===== src/rtl/fwd_hazard_pipe_pkg.sv =====
// Shared types for the ID/EX forwarding and hazard unit: per-stage control
// entry, forwarding-source encoding and the default zero-register index.
package pipeline_pkg;

  localparam int unsigned ZERO_REG_DEFAULT = 31;

  // rd and data live in separate arrays so this struct stays width-independent
  typedef struct packed {
    logic valid;
    logic regwrite;
    logic isload;
  } stage_entry_t;

  typedef enum logic [1:0] {
    SRC_RF,
    SRC_EX,
    SRC_MEM,
    SRC_WB
  } fwd_src_e;

endpackage


===== src/rtl/fwd_hazard_pipe_select.sv =====
// Youngest-first operand select over all tracked stages; falls back to the
// regfile read data when no in-flight instruction writes the source register.
module fwd_select
  import pipeline_pkg::*;
#(
  parameter int unsigned DATA_W   = 64,
  parameter int unsigned REG_W    = 5,
  parameter int unsigned DEPTH    = 3,
  parameter int unsigned ZERO_REG = ZERO_REG_DEFAULT
) (
  input  logic [REG_W-1:0]  src,
  input  stage_entry_t      ent   [1:DEPTH],
  input  logic [REG_W-1:0]  rd    [1:DEPTH],
  input  logic [DATA_W-1:0] val   [1:DEPTH],
  input  logic [DATA_W-1:0] rf,
  output logic [DATA_W-1:0] data
);

  fwd_src_e          kind;
  logic [DATA_W-1:0] hit_val;

  // Scan oldest to youngest so the youngest match is the one left standing
  always_comb begin
    kind    = SRC_RF;
    hit_val = '0;
    for (int unsigned k = DEPTH; k >= 1; k--) begin
      if (ent[k].valid && ent[k].regwrite && rd[k] == src &&
          src != REG_W'(ZERO_REG)) begin
        hit_val = val[k];
        if (k == 1)      kind = SRC_EX;
        else if (k == 2) kind = SRC_MEM;
        else             kind = SRC_WB;
      end
    end
    case (kind)
      SRC_RF:  data = rf;
      default: data = hit_val;
    endcase
  end

endmodule


===== src/rtl/fwd_hazard_pipe.sv =====
// Operand forwarding and load-use hazard unit at ID/EX; tracks in-flight
// instructions through writeback and drives the regfile write port.
module fwd_hazard_pipe
  import pipeline_pkg::*;
#(
  parameter int unsigned DATA_W   = 64,
  parameter int unsigned REG_W    = 5,
  parameter int unsigned DEPTH    = 3,
  parameter int unsigned ZERO_REG = ZERO_REG_DEFAULT
) (
  input  logic              clk,
  input  logic              reset,
  input  logic              id_valid,
  input  logic [REG_W-1:0]  id_rn,
  input  logic [REG_W-1:0]  id_rm,
  input  logic [REG_W-1:0]  id_rd,
  input  logic              id_use_a,
  input  logic              id_use_b,
  input  logic              id_regwrite,
  input  logic              id_memread,
  input  logic [DATA_W-1:0] rf_da,
  input  logic [DATA_W-1:0] rf_db,
  input  logic              flush,
  input  logic [DATA_W-1:0] alu_result,
  input  logic [DATA_W-1:0] mem_rdata,
  output logic              stall,
  output logic              ex_valid,
  output logic [DATA_W-1:0] op_a,
  output logic [DATA_W-1:0] op_b,
  output logic              wb_we,
  output logic [REG_W-1:0]  wb_rd,
  output logic [DATA_W-1:0] wb_data
);

  stage_entry_t      ent    [1:DEPTH];
  logic [REG_W-1:0]  rd_q   [1:DEPTH];
  logic [DATA_W-1:0] data_q [2:DEPTH];
  logic [DATA_W-1:0] val    [1:DEPTH];
  logic [DATA_W-1:0] fwd_a, fwd_b;
  logic              load_en;

  // Value each stage would forward; stage 1 is still in the ALU this cycle
  always_comb begin
    val[1] = alu_result;
    val[2] = ent[2].isload ? mem_rdata : data_q[2];
    for (int unsigned k = 3; k <= DEPTH; k++) val[k] = data_q[k];
  end

  always_comb begin
    stall = id_valid && !flush && ent[1].valid && ent[1].isload &&
            ent[1].regwrite && rd_q[1] != REG_W'(ZERO_REG) &&
            ((id_use_a && id_rn == rd_q[1]) || (id_use_b && id_rm == rd_q[1]));
  end

  assign load_en = id_valid && !stall && !flush;

  fwd_select #(.DATA_W(DATA_W), .REG_W(REG_W), .DEPTH(DEPTH), .ZERO_REG(ZERO_REG))
    u_sel_a (.src(id_rn), .ent(ent), .rd(rd_q), .val(val), .rf(rf_da), .data(fwd_a));

  fwd_select #(.DATA_W(DATA_W), .REG_W(REG_W), .DEPTH(DEPTH), .ZERO_REG(ZERO_REG))
    u_sel_b (.src(id_rm), .ent(ent), .rd(rd_q), .val(val), .rf(rf_db), .data(fwd_b));

  always_ff @(posedge clk) begin
    if (reset) begin
      for (int unsigned k = 1; k <= DEPTH; k++) begin
        ent[k]  <= '0;
        rd_q[k] <= '0;
      end
      for (int unsigned k = 2; k <= DEPTH; k++) data_q[k] <= '0;
      op_a <= '0;
      op_b <= '0;
    end else begin
      if (load_en) begin
        ent[1]  <= '{valid: 1'b1, regwrite: id_regwrite, isload: id_memread};
        rd_q[1] <= id_rd;
        op_a    <= fwd_a;
        op_b    <= fwd_b;
      end else begin
        ent[1] <= '0;
      end
      for (int unsigned k = 2; k <= DEPTH; k++) begin
        ent[k]  <= ent[k-1];
        rd_q[k] <= rd_q[k-1];
      end
      data_q[2] <= alu_result;
      for (int unsigned k = 3; k <= DEPTH; k++) data_q[k] <= val[k-1];
    end
  end

  assign ex_valid = ent[1].valid;
  assign wb_we    = ent[DEPTH].valid && ent[DEPTH].regwrite &&
                    rd_q[DEPTH] != REG_W'(ZERO_REG);
  assign wb_rd    = rd_q[DEPTH];
  assign wb_data  = val[DEPTH];

endmodule

===== config.mk =====
export PLATFORM = asap7
export DESIGN_NAME = fwd_hazard_pipe
export DESIGN_NICKNAME = d
export VERILOG_FILES = /design/src/rtl/fwd_hazard_pipe_pkg.sv /design/src/rtl/fwd_hazard_pipe_select.sv /design/src/rtl/fwd_hazard_pipe.sv
export SDC_FILE = /design/constraint.sdc
export NUM_CORES = 1
export LEC_CHECK = 0
export ABC_AREA = 1
export BUFFER_PORTS_ARGS = -buffer_cell BUFx2_ASAP7_75t_R
export CAP_MARGIN = 10
export CORE_ASPECT_RATIO = 1.25
export CORE_MARGIN = 0.75
export CORE_UTILIZATION = 50
export CORNER = TC
export CTS_CLUSTER_SIZE = 8
export DETAILED_ROUTE_END_ITERATION = 12
export GPL_ROUTABILITY_DRIVEN = 1
export PLACE_DENSITY_LB_ADDON = 0.12
export SYNTH_ARGS = -nofsm -noshare
export SYNTH_HDL_FRONTEND = slang
export SYNTH_SLANG_ARGS = --single-unit

===== constraint.sdc =====
# times in ps, capacitances in fF
create_clock -name clk -period 364 [get_ports clk]
set_clock_uncertainty 20 [all_clocks]
set_input_delay 54.6 -clock clk [delete_from_list [all_inputs] [get_ports clk]]
set_output_delay 54.6 -clock clk [all_outputs]
set_load 1 [all_outputs]

Word level (Yosys, flattened, before mapping) --
Memories as Yosys holds them, arrays and structs flattened. Cells that the tools add are included.
Word-level totals: register bits after elaboration 151, memory bits (writable) 128, input port bits 279, output and inout bits 200, word-level logic and storage cells 82, memories 1
Operators by class: equal/unequal tests 12, mux-type cells 21, bitwise operators 3, reduce and logical (&&, ||, !) cells 32
Memories:
- data_q | depth 2, width 64, rd ports 2, clocked after memory_dff 0, write ports 2, RTL line fwd_hazard_pipe.sv:37 | logic [DATA_W-1:0] data_q [2:DEPTH];
Operators with widths (count):
- two-way mux 64 bit | 11
- equality test 5 bit | 8
- logical AND 1 bit | 26
- inequality test 5 bit, second input constant | 4
- two-way mux 2 bit | 6
- logical NOT 2 bit | 2
- two-way mux 1 bit | 3
- two-way mux 3 bit | 1
- logical NOT 1 bit | 2
- OR 1 bit | 2
- OR reduction 2 bit | 1
- logical OR 1 bit | 1
- NOT 1 bit | 1

Logic depth before layout (Yosys ltp) --
Gate-level depths: netlist (run 1).
depth in word-level cells 12, depth in mapped cells 12, mapped depth without buffers 11

Modules after synthesis --
A second synthesis (run 1) with hierarchy kept.
Unflattened totals: cells, all modules 2506, area total of the unflattened synthesis 304.343 um2
Modules (own cells, without submodules):
- fwd_hazard_pipe | instances 1, cells each 1382, area each 185.428 um2
- fwd_select | instances 2, cells each 562, area each 59.457 um2

Worst setup path after synthesis (run 1) --
Ideal clock, no wire load.
path type input port to flip-flop, from input port id_rn[4], to register op_a[0], arrival 307.9 ps, path slack 15.0 ps, stages on the path 12, cell sequence BUFx3 -> AND2x4 -> INVx1 -> NOR2x1 -> NOR2x2 -> NAND2x2 -> NAND2x2 -> BUFx4f -> BUFx2 -> OAI21x1 -> OAI21x1 -> AOI21x1
Between the ends: word-level cells in the longest chain between the ends 8, elaborated cells on any way between the ends 25
RTL lines:
- start, declared | RTL line fwd_hazard_pipe.sv:14 | input logic [REG_W-1:0] id_rn,
- equality test 5 bit | RTL line fwd_hazard_pipe_select.sv:27 | if (ent[k].valid && ent[k].regwrite && rd[k] == src &&
- logical AND 1 bit (2 in series) | RTL line fwd_hazard_pipe_select.sv:27
- two-way mux 2 bit (3 in series) | RTL line fwd_hazard_pipe_select.sv:27
- logical NOT 2 bit | RTL line fwd_hazard_pipe_select.sv:35 | case (kind)
- two-way mux 64 bit | RTL line fwd_hazard_pipe_select.sv:35
- end signal, assigned | RTL line fwd_hazard_pipe.sv:76 | op_a <= fwd_a;
- end, declared | RTL line fwd_hazard_pipe.sv:28 | output logic [DATA_W-1:0] op_a,
Parallel ways exist; a longest one is shown, timed or not. A chain may end at the register's enable or synchronous reset.

Final worst setup path (run 1) --
from register rd_q[14] (netlist name), to output port stall
Between the ends: word-level cells in the longest chain between the ends 4, elaborated cells on any way between the ends 8
RTL lines:
- start, declared | RTL line fwd_hazard_pipe.sv:36 | logic [REG_W-1:0] rd_q [1:DEPTH];
- start signal, assigned by index | RTL line fwd_hazard_pipe.sv:83 | rd_q[k] <= rd_q[k-1];
- equality test 5 bit | RTL line fwd_hazard_pipe.sv:52 | ((id_use_a && id_rn == rd_q[1]) || (id_use_b && id_rm == rd_q[1]));
- logical AND 1 bit | RTL line fwd_hazard_pipe.sv:52
- logical OR 1 bit | RTL line fwd_hazard_pipe.sv:52
- logical AND 1 bit (*) | RTL line fwd_hazard_pipe.sv:51 | ent[1].regwrite && rd_q[1] != REG_W'(ZERO_REG) &&
- end, declared | RTL line fwd_hazard_pipe.sv:26 | output logic stall,
Mark *: on every way between the ends. The rest lies on a longest branch, timed or not.

==> key figures, run 1 <==
Outcome
  – Outcome: finished with violations
  – Failing checks: setup timing

Floorplanning
  – Overall die area: 612 um^2
  – Core ar.: 537 um^2
  – I/O pin cnt: 479
  – Std-Cell Rows: 96
  – Chip width: 22.3 um
  – Starting Density: 50.2%
  – Die Y: 27.5 um

Synthesis
  – Mapped Cells: 2368
  – Synth Net Count: 2647
  – Synthesized flop and latch total: 279
  – Largest area contributor in the netlist: DFFHQNx1
  – Ranking of synthesized cells by area: DFFHQNx1 (30%), AOI21x1 (11%), OAI21x1 (11%)
  – Commonest cells in the netlist: INVx1 (348), DFFHQNx1 (279), AOI21x1 (266)
  – Warnings, synthesis: 1
  – Ys flop type: DFFHQNx1
  – Netlist cell types: 26
  – Top-count cell post-synth: INVx1
  – Yosys top cell area share: 30.1%
  – Post-synthesis sequential area ratio: 30.1%
  – Share of synthesized registers carrying an async set or reset: 0%
  – Cell Area, Synth: 270 um^2
  – Syn_area_per_cell: 0.114 um^2

Worst setup path
  – CP Class: flop to primary output
  – CP max stage cell: DFFHQNx1
  – Worst Path Arrival: 296 ps
  – CP max stage delay: 60 ps
  – R2r setup slk: 9 ps
  – CP endpoint kind: primary output
  – Critical path peak fanout: 3
  – WP data required: 289 ps
  – Crit start category: flop
  – CP Cell Sequence: XOR2x2, NAND2x2, NOR2x1, NAND3x1, NAND2x1, AND2x2, BUFx3

Power and ir drop
  – Pwr dens: 7350 mW/mm^2
  – Sw frac: 26.2%
  – Combinational cell fraction of total power: 19.9%
  – Clock power share: 43.2%
  – LEAKAGE: 356 nW
  – Reg power frac: 36.9%
  – Total internal power: 0.00197 W
  – Power Total: 0.00267 W
  – Max IR drop VDD: 4890 uV
  – Sw Pwr: 0.000700 W

Timing
  – RSZ-0062 raised after global routing: true
  – Tcrit/Tclk final: 102%
  – Worst rel slew slack: 37.5%
  – Final critical-path setup slack: -6.31 ps
  – Hold Violations, Final: 0
  – Max Fclk: 2.70 GHz
  – Final Setup Violations: 1
  – Final Max Tran Viols: 0
  – Final TNS setup: -6.31 ps
  – Worst Tran Pin Value: 200 ps
  – Post-layout min period: 370 ps

Job
  – Total of max-cap violations: 0

Routing
  – DRC: 0
  – Total Wirelength: 8250 um
  – Number of routed nets with antenna violations: 0
  – DRT iter0 DRCs: 316
  – Wire per inst: 2.33 um
  – Routed vias: 24469
  – Avg Vias per Cell: 6.91
  – First-pass DRT Iterations: 6

Final layout
  – Post-layout nets: 3618
  – Ant. Diodes: 0
  – Cell area after layout: 363 um^2
  – Filler instances: 2750
  – Area grow syn2layout: 34.6%
  – Share of cells above drive strength 1: 43.9%

Clock tree
  – Maximum buffer depth of the clock tree: 3
  – H-tree levels: 2
  – Num Clock Sinks: 279
  – Clock-pin slew on the worst setup and hold paths: 11 ps
  – TritonCTS clock tree: done
  – Worst-Skew Late Latency: 95 ps
  – Num CTS Buffers: 40
  – Clock tree root driver cell: BUFx8

Global routing
  – First-pass GRT wire length: 12700 um
  – Total GRT Usage: 16.1%
  – GR Overflow Total: 0
  – Largest net degree at the start of global routing: 71
  – Vias in the first global route: 23981

Place
  – Routability cong.: 0.578
  – Placed cell areas: 308 um^2
  – IO buf count: 478
  – DPL Wire Length: 5760 um

Min path
  – Worst hold path type: input port to flop
## stage by stage
step,util (%),std cells,hold WS [ps],worst slack (ps)
detailed placement,57.4,2920,34.1,-9.25
floorplan,-,2368,32.5,15.0
global placement,57.4,2920,33.2,-6.88
CTS,67.5,3534,0.180,-9.26
global route,67.6,3539,0.601,-17.0
finish,67.6,3539,4.27,-6.31
## critical path, delay by kind of cell, from the launching register on
kind                   cells  cell delay, ps
XOR/XNOR                   1              37
buffers and inverters      1              17
flip-flops                 1              60
AND/OR/NAND/NOR            5              86
## flip-flops by register name, indices dropped and copies added (netlist names)
| signal | count |
|---|---|
| op_a | 64 |
| wb_rd | 5 |
| ex_valid | 1 |
| ent | 7 |
| op_b | 64 |
| rd_q | 10 |
| data_q | 128 |
## cell type report
cell class / instances / area, um^2 / share of cell area, %
Multi-Input combinational cell: 1487 / 155 / 42.6
Timing Repair Buffer: 1181 / 92.8 / 25.5
Sequential cell: 279 / 81.4 / 22.4
Inverter: 350 / 15.4 / 4.25
Clock buffer: 48 / 12.9 / 3.56
Tap cell: 192 / 5.60 / 1.54
Clock inverter: 2 / 0.292 / 0.0802
## per-layer routing
layer | vias up | track usage (%) | wire length, um
M1 | 9382 | - | -
M2 | 12913 | 34.1 | 2700
M3 | 1824 | 35.1 | 4180
M4 | 350 | 5.15 | 1060
M5 | 0 | 3.68 | 310
M6 | 0 | 0 | 0
M7 | - | 0 | 0
## logic make-up after synthesis
kind of cell / share of synthesized area (%)
XOR/XNOR: 1.25
AND/OR/NAND/NOR: 26.8
flip-flops: 30.1
AO/OA/AOI/OAI: 29.2
buffers and inverters: 12.6
## power by group through the flow
stage	logic (W)	registers, W	clock network (W)
CTS	0.000525	0.000986	0.00116
global placement	0.000419	0.00100	0
global route	0.000554	0.000987	0.00119
detailed placement	0.000422	0.00101	0
finish	0.000531	0.000986	0.00115
floorplan	0.000275	0.00100	0
## path summary, 6_finish.rpt
kind	start	endpoint	cells after the start
hold reg to reg	ent[5]	ent[2]	1
setup reg to reg	rd_q[14]	op_b[2]	7
setup / recovery	rd_q[14]	stall	7
hold / removal	alu_result[49]	data_q[1][49]	4
## cell usage in the layout (no fill, tap or decap), drive strengths merged
cell,Yosys,routed
OR3,1,1
AND2,137,137
BUF,252,1229
AND3,4,4
AND5,1,1
NOR2,234,234
NAND2,228,228
AOI22,1,1
XNOR2,14,14
NAND3,73,73
AND4,65,65
OR2,3,3
AO21,128,128
DFFHQN,279,279
OA21,64,64
NOR3,4,4
XOR2,7,7
OAI21,257,257
INV,350,352
AOI21,266,266
## timing repair
item | 4_1_cts | 5_1_grt
setup buffers | 3 | 2
hold buffers | 561 | 3
pin swaps | 1 | 0
endpoints found under the hold margin | 263 | 3
setup endpoints to repair | 1 | 20
resized for setup | 4 | 1
No activity file was read; power rests on OpenSTA's default activity.
==> run 2, diff against run 1 <==
--- a/config.mk
+++ b/config.mk
@@ -15,6 +15,7 @@
 export CTS_CLUSTER_SIZE = 8
 export DETAILED_ROUTE_END_ITERATION = 12
 export GPL_ROUTABILITY_DRIVEN = 1
+export GPL_TIMING_DRIVEN = 0
 export PLACE_DENSITY_LB_ADDON = 0.12
 export SYNTH_ARGS = -nofsm -noshare
 export SYNTH_HDL_FRONTEND = slang
==> run 2 against run 1 <==
The flow still finishes with violations (setup timing). Final cell count grew 2.5%. Flip-flop and latch count is the same. Sequential power is essentially flat. Combinational power is essentially flat. First-iteration DRC count grew 6.3%. Clock power is essentially flat. Die area is the same. Routed wire length grew 4.2%. Global-route usage grew 0.52 points. Highest routed layer is now M6.
==> key figures, run 2 (synthesis gave the netlist of run 1 again) <==
Outcome
  – Outcome: finished with violations (unchanged)
  – Failing checks: setup timing (unchanged)

Global routing
  – First-pass GRT wire length: 12900 um (was 12700 um)
  – Largest net degree at the start of global routing: 11 (was 71)
  – Vias in the first global route: 23840 (was 23981)
  – Total GRT Usage: 16.7% (was 16.1%)
  – GR Overflow Total: 0 (unchanged)

Routing
  – Total Wirelength: 8600 um (was 8250 um)
  – M4 WL: 973 um (was 1060 um)
  – DRC: 0 (unchanged)
  – Number of routed nets with antenna violations: 0 (unchanged)
  – Avg Vias per Cell: 6.81 (was 6.91)
  – WL M2: 2890 um (was 2700 um)
  – Routed vias: 24718 (was 24469)
  – Top sig layer: M6 (was M5)
  – First-pass DRT Iterations: 4 (was 6)
  – M3 wire length: 4340 um (was 4180 um)
  – Wire per inst: 2.37 um (was 2.33 um)
  – DRT iter0 DRCs: 336 (was 316)

Final layout
  – Most frequent cells in the layout: BUFx2 (1186), INVx1 (346), DFFHQNx1 (279) (was BUFx2 (1047), INVx1 (345), DFFHQNx1 (278))
  – Largest regs: data_q (128), op_a (64), op_b (64) (unchanged)
  – Ant. Diodes: 0 (unchanged)
  – Top reg by flops: data_q (unchanged)
  – Area grow syn2layout: 35.8% (was 34.6%)
  – Leading cell type in the layout, fill and taps excluded: BUFx2 (unchanged)
  – Layout Cells excl Fill: 3629 (was 3539)
  – Post-layout nets: 3716 (was 3618)
  – Max FFs per register: 128 (unchanged)
  – Share of cells above drive strength 1: 45.5% (was 43.9%)

Clock tree
  – TritonCTS clock tree: done (unchanged)
  – Clock-pin slew on the worst setup and hold paths: 10 ps (was 11 ps)
  – Clock tree root driver cell: BUFx8 (unchanged)
  – Maximum buffer depth of the clock tree: 3 (unchanged)
  – Num Clock Sinks: 279 (unchanged)
  – H-tree levels: 2 (unchanged)
  – Worst-Skew Late Latency: 93 ps (was 95 ps)
  – Num CTS Buffers: 40 (unchanged)

Timing
  – Final critical-path setup slack: -12.1 ps (was -6.31 ps)
  – Final Max Tran Viols: 0 (unchanged)
  – Max Fclk: 2.66 GHz (was 2.70 GHz)
  – Final hold slack: 3.41 ps (was 4.27 ps)
  – Worst Tran Pin Value: 80.2 ps (was 200 ps)
  – Worst rel slew slack: 74.9% (was 37.5%)
  – Post-layout min period: 376 ps (was 370 ps)
  – Final Setup Violations: 1 (unchanged)
  – Tcrit/Tclk final: 103% (was 102%)
  – RSZ-0062 raised after global routing: true (unchanged)
  – Hold Violations, Final: 0 (unchanged)
  – Final TNS setup: -12.1 ps (was -6.31 ps)

Place
  – IO buf count: 473 (was 478)
  – Placed cell count: 3033 (was 2920)
  – Routability cong.: 0.593 (was 0.578)
  – DPL Wire Length: 6360 um (was 5760 um)

Worst setup path
  – Critical path peak fanout: 4 (was 3)
  – Worst Path Arrival: 302 ps (was 296 ps)
  – CP endpoint kind: primary output (unchanged)
  – Crit start category: flop (unchanged)
  – WP data required: 289 ps (about the same)
  – R2R depth: 10 (was 7)
  – CP Class: flop to primary output (unchanged)

Floorplanning
  – Chip width: 22.3 um (unchanged)
  – Std-Cell Rows: 96 (unchanged)
  – I/O pin cnt: 479 (unchanged)
  – Starting Density: 50.2% (unchanged)
  – Core ar.: 537 um^2 (unchanged)
  – Overall die area: 612 um^2 (unchanged)
  – Die Y: 27.5 um (unchanged)

Power and ir drop
  – Pwr dens: 7190 mW/mm^2 (was 7350 mW/mm^2)
  – Sw Pwr: 0.000688 W (was 0.000700 W)
  – Max IR drop VDD: 5200 uV (was 4890 uV)
  – Combinational cell fraction of total power: 20.2% (was 19.9%)
  – LEAKAGE: 356 nW (about the same)
  – Total internal power: 0.00195 W (was 0.00197 W)
  – Clock power share: 42.4% (was 43.2%)
  – Sw frac: 26.1% (was 26.2%)
  – Reg power frac: 37.4% (was 36.9%)

Job
  – Total of max-cap violations: 0 (unchanged)

Min path
  – Worst hold path type: input port to flop (unchanged)
  – Hold Path Depth: 3 (was 4)
==> run 2: cell count changes in the layout (fill, tap and decap cells not counted), moves of 2 or more <==
cell | previous run | this run
BUFx10 | 3 | 0
BUFx2 | 1047 | 1186
BUFx3 | 69 | 54
BUFx4f | 0 | 25
BUFx6f | 68 | 14
INVx8 | 2 | 0
NAND2x1 | 225 | 219
NAND2x2 | 3 | 9
==> run 2: power groups by stage <==
stage                     Combinational, W  Sequential, W  Clock [W]
final                             0.000532       0.000986    0.00112
after global routing              0.000555       0.000987    0.00115
after CTS                         0.000523       0.000986    0.00112
after detailed placement          0.000423        0.00101          0
after global placement            0.000420        0.00100          0
after floorplan                   0.000275        0.00100          0
==> run 2: area by class of cell <==
class | instances | area, um^2
multi-input combinational | 1487 | 155
timing repair buffer | 1027 | 75.4
buffer | 252 | 20.9
sequential | 279 | 81.4
inverter | 350 | 15.4
tap | 192 | 5.60
clock buffer | 42 | 12.5
fill | 2799 | 171
==> run 2: critical path, stage by stage, from the launching register on <==
cell and delay [ps]:
DFFHQNx1 66, XOR2x2 40, NAND2x2 13, NOR2x1 16
NAND3x1 17, NAND2x1 15, AND2x2 24, BUFx3 18
==> run 2: timing repair <==
| action | in CTS | in global routing |
|---|---|---|
| setup endpoints to repair | 137 | 131 |
| setup buffers | 11 | 9 |
| gates resized for setup | 57 | 68 |
| hold endpoints to repair | 263 | 2 |
| pin swaps | 7 | 6 |
| hold buffers | 532 | 2 |
==> run 2: metal layers <==
layer / up-vias / global-route usage [%]
M2: 12993 / 34.3
M7: - / 0
M4: 385 / 5.44
M1: 9569 / -
M6: 0 / 0
M3: 1769 / 36.1
M5: 2 / 4.95
==> run 2: through the flow <==
| stage | setup WS (ps) | utilization [%] | total power [W] | cell area, um^2 |
|---|---|---|---|---|
| 3_3_place_gp | -71.9 | 57.7 | 0.00142 | 310 |
| 3_5_place_dp | -72.3 | 57.7 | 0.00143 | 310 |
| 4_1_cts | -18.5 | 67.6 | 0.00263 | 364 |
| 6_report | -12.1 | 68.2 | 0.00264 | 367 |
| 2_1_floorplan | 15.0 | - | 0.00128 | 270 |
| 5_1_grt | -23.3 | 68.2 | 0.00270 | 367 |
==> run 2: path summary, 6_finish.rpt <==
kind	from	slack, ps	to
worst min-delay path	reset	3	data_q[1][76]
worst max register to register	rd_q[9]	5	op_b[37]
worst min register to register	ent[5]	32	ent[2]
worst max-delay path	rd_q[14]	-12	stall
==> run 3, diff against run 2 <==
--- a/config.mk
+++ b/config.mk
@@ -5,12 +5,13 @@
 export SDC_FILE = /design/constraint.sdc
 export NUM_CORES = 1
 export LEC_CHECK = 0
-export ABC_AREA = 1
 export BUFFER_PORTS_ARGS = -buffer_cell BUFx2_ASAP7_75t_R
 export CAP_MARGIN = 10
+export CELL_PAD_IN_SITES_DETAIL_PLACEMENT = 1
+export CELL_PAD_IN_SITES_GLOBAL_PLACEMENT = 1
 export CORE_ASPECT_RATIO = 1.25
 export CORE_MARGIN = 0.75
-export CORE_UTILIZATION = 50
+export CORE_UTILIZATION = 42
 export CORNER = TC
 export CTS_CLUSTER_SIZE = 8
 export DETAILED_ROUTE_END_ITERATION = 12
==> run 3 against run 2 <==
The run still ends with setup timing unresolved. Non-clock buffer count is 222 lower. Synthesized cell count is 21% lower. Final area decreased by 14%. Global-route usage grew 0.15 points. Largest power group unchanged. Critical path type is now flop to flop. Sequential share of layout area up 3.5 points. First-iteration DRC count grew 26%. Fmax decreased by 2.4%.
==> key figures, run 3 <==
Outcome
  – Outcome: finished with violations (unchanged)
  – Failing checks: setup timing (unchanged)

Clock tree
  – Maximum buffer depth of the clock tree: 3 (unchanged)
  – TritonCTS clock tree: done (unchanged)
  – H-tree levels: 2 (unchanged)
  – Num CTS Buffers: 40 (unchanged)
  – Worst-Skew Late Latency: 92 ps (was 93 ps)
  – Num Clock Sinks: 279 (unchanged)
  – Clock tree root driver cell: BUFx8 (unchanged)
  – Clock-pin slew on the worst setup and hold paths: 10 ps (about the same)

Worst setup path
  – Crit start category: flop (unchanged)
  – Critical path peak fanout: 10 (was 4)
  – WP data required: 425 ps (was 289 ps)
  – Worst Path Arrival: 447 ps (was 302 ps)
  – R2r setup slk: -22 ps (was 5 ps)
  – CP endpoint kind: flop (was primary output)
  – CP Class: flop to flop (was flop to primary output)

Power and ir drop
  – Power Total: 0.00257 W (was 0.00264 W)
  – LEAKAGE: 312 nW (was 356 nW)
  – Pwr dens: 8110 mW/mm^2 (was 7190 mW/mm^2)
  – Max IR drop VDD: 4790 uV (was 5200 uV)

Final layout
  – Most frequent cells in the layout: BUFx2 (950), DFFHQNx1 (277), INVx1 (205) (was BUFx2 (1186), INVx1 (346), DFFHQNx1 (279))
  – Max FFs per register: 128 (unchanged)
  – Layout Cells excl Fill: 2913 (was 3629)
  – Largest regs: data_q (128), op_a (64), op_b (64) (unchanged)
  – Share of cells above drive strength 1: 60.0% (was 45.5%)
  – Leading cell type in the layout, fill and taps excluded: BUFx2 (unchanged)
  – Top reg by flops: data_q (unchanged)
  – Post-layout nets: 2998 (was 3716)
  – Area grow syn2layout: 35.9% (was 35.8%)
  – Ant. Diodes: 0 (unchanged)

Global routing
  – GR Overflow Total: 0 (unchanged)
  – First-pass GRT wire length: 12800 um (was 12900 um)
  – GR Util M4: 4.43% (was 5.44%)
  – Global route hottest layer: M2 (was M3)
  – Vias in the first global route: 21250 (was 23840)
  – Largest net degree at the start of global routing: 11 (unchanged)
  – Total GRT Usage: 16.8% (was 16.7%)
  – M3 GRT Util: 36.0% (was 36.1%)
  – GR Layer Usage M2: 36.5% (was 34.3%)

Synthesis
  – Share of synthesized registers carrying an async set or reset: 0% (unchanged)
  – Cell Area, Synth: 233 um^2 (was 270 um^2)
  – Ranking of synthesized cells by area: DFFHQNx1 (35%), NOR2x1 (7.4%), AND2x2 (7.1%) (was DFFHQNx1 (30%), AOI21x1 (11%), OAI21x1 (11%))
  – Post-synthesis sequential area ratio: 34.9% (was 30.1%)
  – Commonest cells in the netlist: DFFHQNx1 (279), INVx1 (205), BUFx2 (202) (was INVx1 (348), DFFHQNx1 (279), AOI21x1 (266))
  – Ys flop type: DFFHQNx1 (unchanged)
  – Yosys top cell area share: 34.9% (was 30.1%)
  – Largest area contributor in the netlist: DFFHQNx1 (unchanged)
  – Synthesized flop and latch total: 279 (unchanged)
  – Mapped Cells: 1859 (was 2368)
  – Netlist cell types: 39 (was 26)
  – Syn_area_per_cell: 0.125 um^2 (was 0.114 um^2)
  – Synth Net Count: 2138 (was 2647)
  – Top-count cell post-synth: DFFHQNx1 (was INVx1)
  – Warnings, synthesis: 1 (unchanged)

Floorplanning
  – Chip width: 22.6 um (was 22.3 um)
  – I/O pin cnt: 479 (unchanged)
  – Overall die area: 628 um^2 (was 612 um^2)
  – Core ar.: 550 um^2 (was 537 um^2)
  – Starting Density: 42.3% (was 50.2%)
  – Std-Cell Rows: 97 (was 96)
  – Die Y: 27.8 um (was 27.5 um)

Timing
  – Hold Violations, Final: 0 (unchanged)
  – Final critical-path setup slack: -21.5 ps (was -12.1 ps)
  – Final Setup Violations: 135 (was 1)
  – Worst rel slew slack: 76.4% (was 74.9%)
  – Tcrit/Tclk final: 106% (was 103%)
  – RSZ-0062 raised after global routing: true (unchanged)
  – Worst Tran Pin Value: 75.6 ps (was 80.2 ps)
  – Max Fclk: 2.59 GHz (was 2.66 GHz)
  – Final TNS setup: -1776 ps (was -12.1 ps)
  – Final Max Tran Viols: 0 (unchanged)
  – Post-layout min period: 386 ps (was 376 ps)

Place
  – Placed cell count: 2527 (was 3033)
  – Pre-CTS setup slack: -85.4 ps (was -72.3 ps)
  – DPL Wire Length: 6520 um (was 6360 um)
  – Routability cong.: 0.605 (was 0.593)
  – IO buf count: 474 (was 473)

Routing
  – Routed vias: 22487 (was 24718)
  – Avg Vias per Cell: 7.72 (was 6.81)
  – DRT iter0 DRCs: 424 (was 336)
  – First-pass DRT Iterations: 5 (was 4)
  – Wire per inst: 3.13 um (was 2.37 um)
  – Total Wirelength: 9120 um (was 8600 um)
  – DRC: 0 (unchanged)
  – Number of routed nets with antenna violations: 0 (unchanged)

Min path
  – Worst hold path type: input port to flop (unchanged)

Job
  – Total of max-cap violations: 0 (unchanged)
## run 3: changes by cell type after synthesis, moves of 59 or more
cell | previous run | this run
NAND3x1 | 73 | 0
OA211x2 | 0 | 125
AOI21x1 | 266 | 3
INVx1 | 348 | 205
AO221x1 | 0 | 63
OAI21x1 | 257 | 6
NAND2x1 | 226 | 21
AND4x1 | 65 | 6
OA21x2 | 64 | 140
## run 3: report_power, final
group	total (W)	internal, W	leakage (nW)	switching [W]
sequential	0.000989	0.000968	62.8	0.0000209
clock	0.00112	0.000719	19.7	0.000402
combinational	0.000457	0.000253	230	0.000205
total	0.00257	0.00194	312	0.000627
## run 3: repair_timing
| action | 4_1_cts | 5_1_grt |
|---|---|---|
| setup buffers | 24 | 3 |
| hold buffers | 301 | 8 |
| endpoints found under the hold margin | 265 | 8 |
| gates resized for setup | 104 | 31 |
| pin swaps | 15 | 8 |
| cloned | 5 | 5 |
| setup endpoints to repair | 137 | 137 |
## run 3: cells by family (layout without fill, tap and decap cells)
family	count (synthesis)	after routing	share of synthesized area [%]
XOR/XNOR	34	34	2.37
flip-flops	279	279	34.9
AO/OA/AOI/OAI	593	593	30.8
AND/OR/NAND/NOR	509	509	19.8
buffers and inverters	444	1304	12.1
## run 3: area by class of cell
cell class / count / area [um^2]
Multi-Input combinational cell: 1136 / 124
Fill cell: 4222 / 234
Tap cell: 194 / 5.66
Buffer: 238 / 22.4
Inverter: 205 / 8.97
Sequential cell: 279 / 81.4
Clock buffer: 42 / 12.5
Timing Repair Buffer: 819 / 61.4
## run 3: per-layer routing
metal	share of wire, %	vias up	wire length, um
M1	-	8073	-
M2	35	12344	3220
M3	49	1693	4520
M4	10	373	952
M5	4.7	4	433
M6	0.011	0	1
M7	0	-	0
## run 3: stage by stage
stage	cell area [um^2]	util [%]	hold slack, ps
floorplan	233	-	31.8
finish	317	57.5	4.55
CTS	314	57.1	0.0902
global route	317	57.5	0.225
detailed placement	273	49.6	34.1
global placement	273	49.6	32.4
## run 3: final timing paths
| path | startpoint | cells past startpoint | to |
|---|---|---|---|
| hold reg to reg | ent[5] | 1 | ent[2] |
| setup reg to reg | rd_q[13] | 9 | op_b[38] |
| hold / removal | mem_rdata[33] | 5 | data_q[1][97] |
| setup / recovery | rd_q[13] | 9 | op_b[38] |
## run 3: critical path: stages (launching register included)
cell	delay (ps)
DFFHQNx1	52
BUFx6f	24
OR5x1	50
AND5x1	25
AO33x2	44
OR3x2	45
BUFx6f	28
BUFx12f	27
AO21x1	23
OA21x2	23
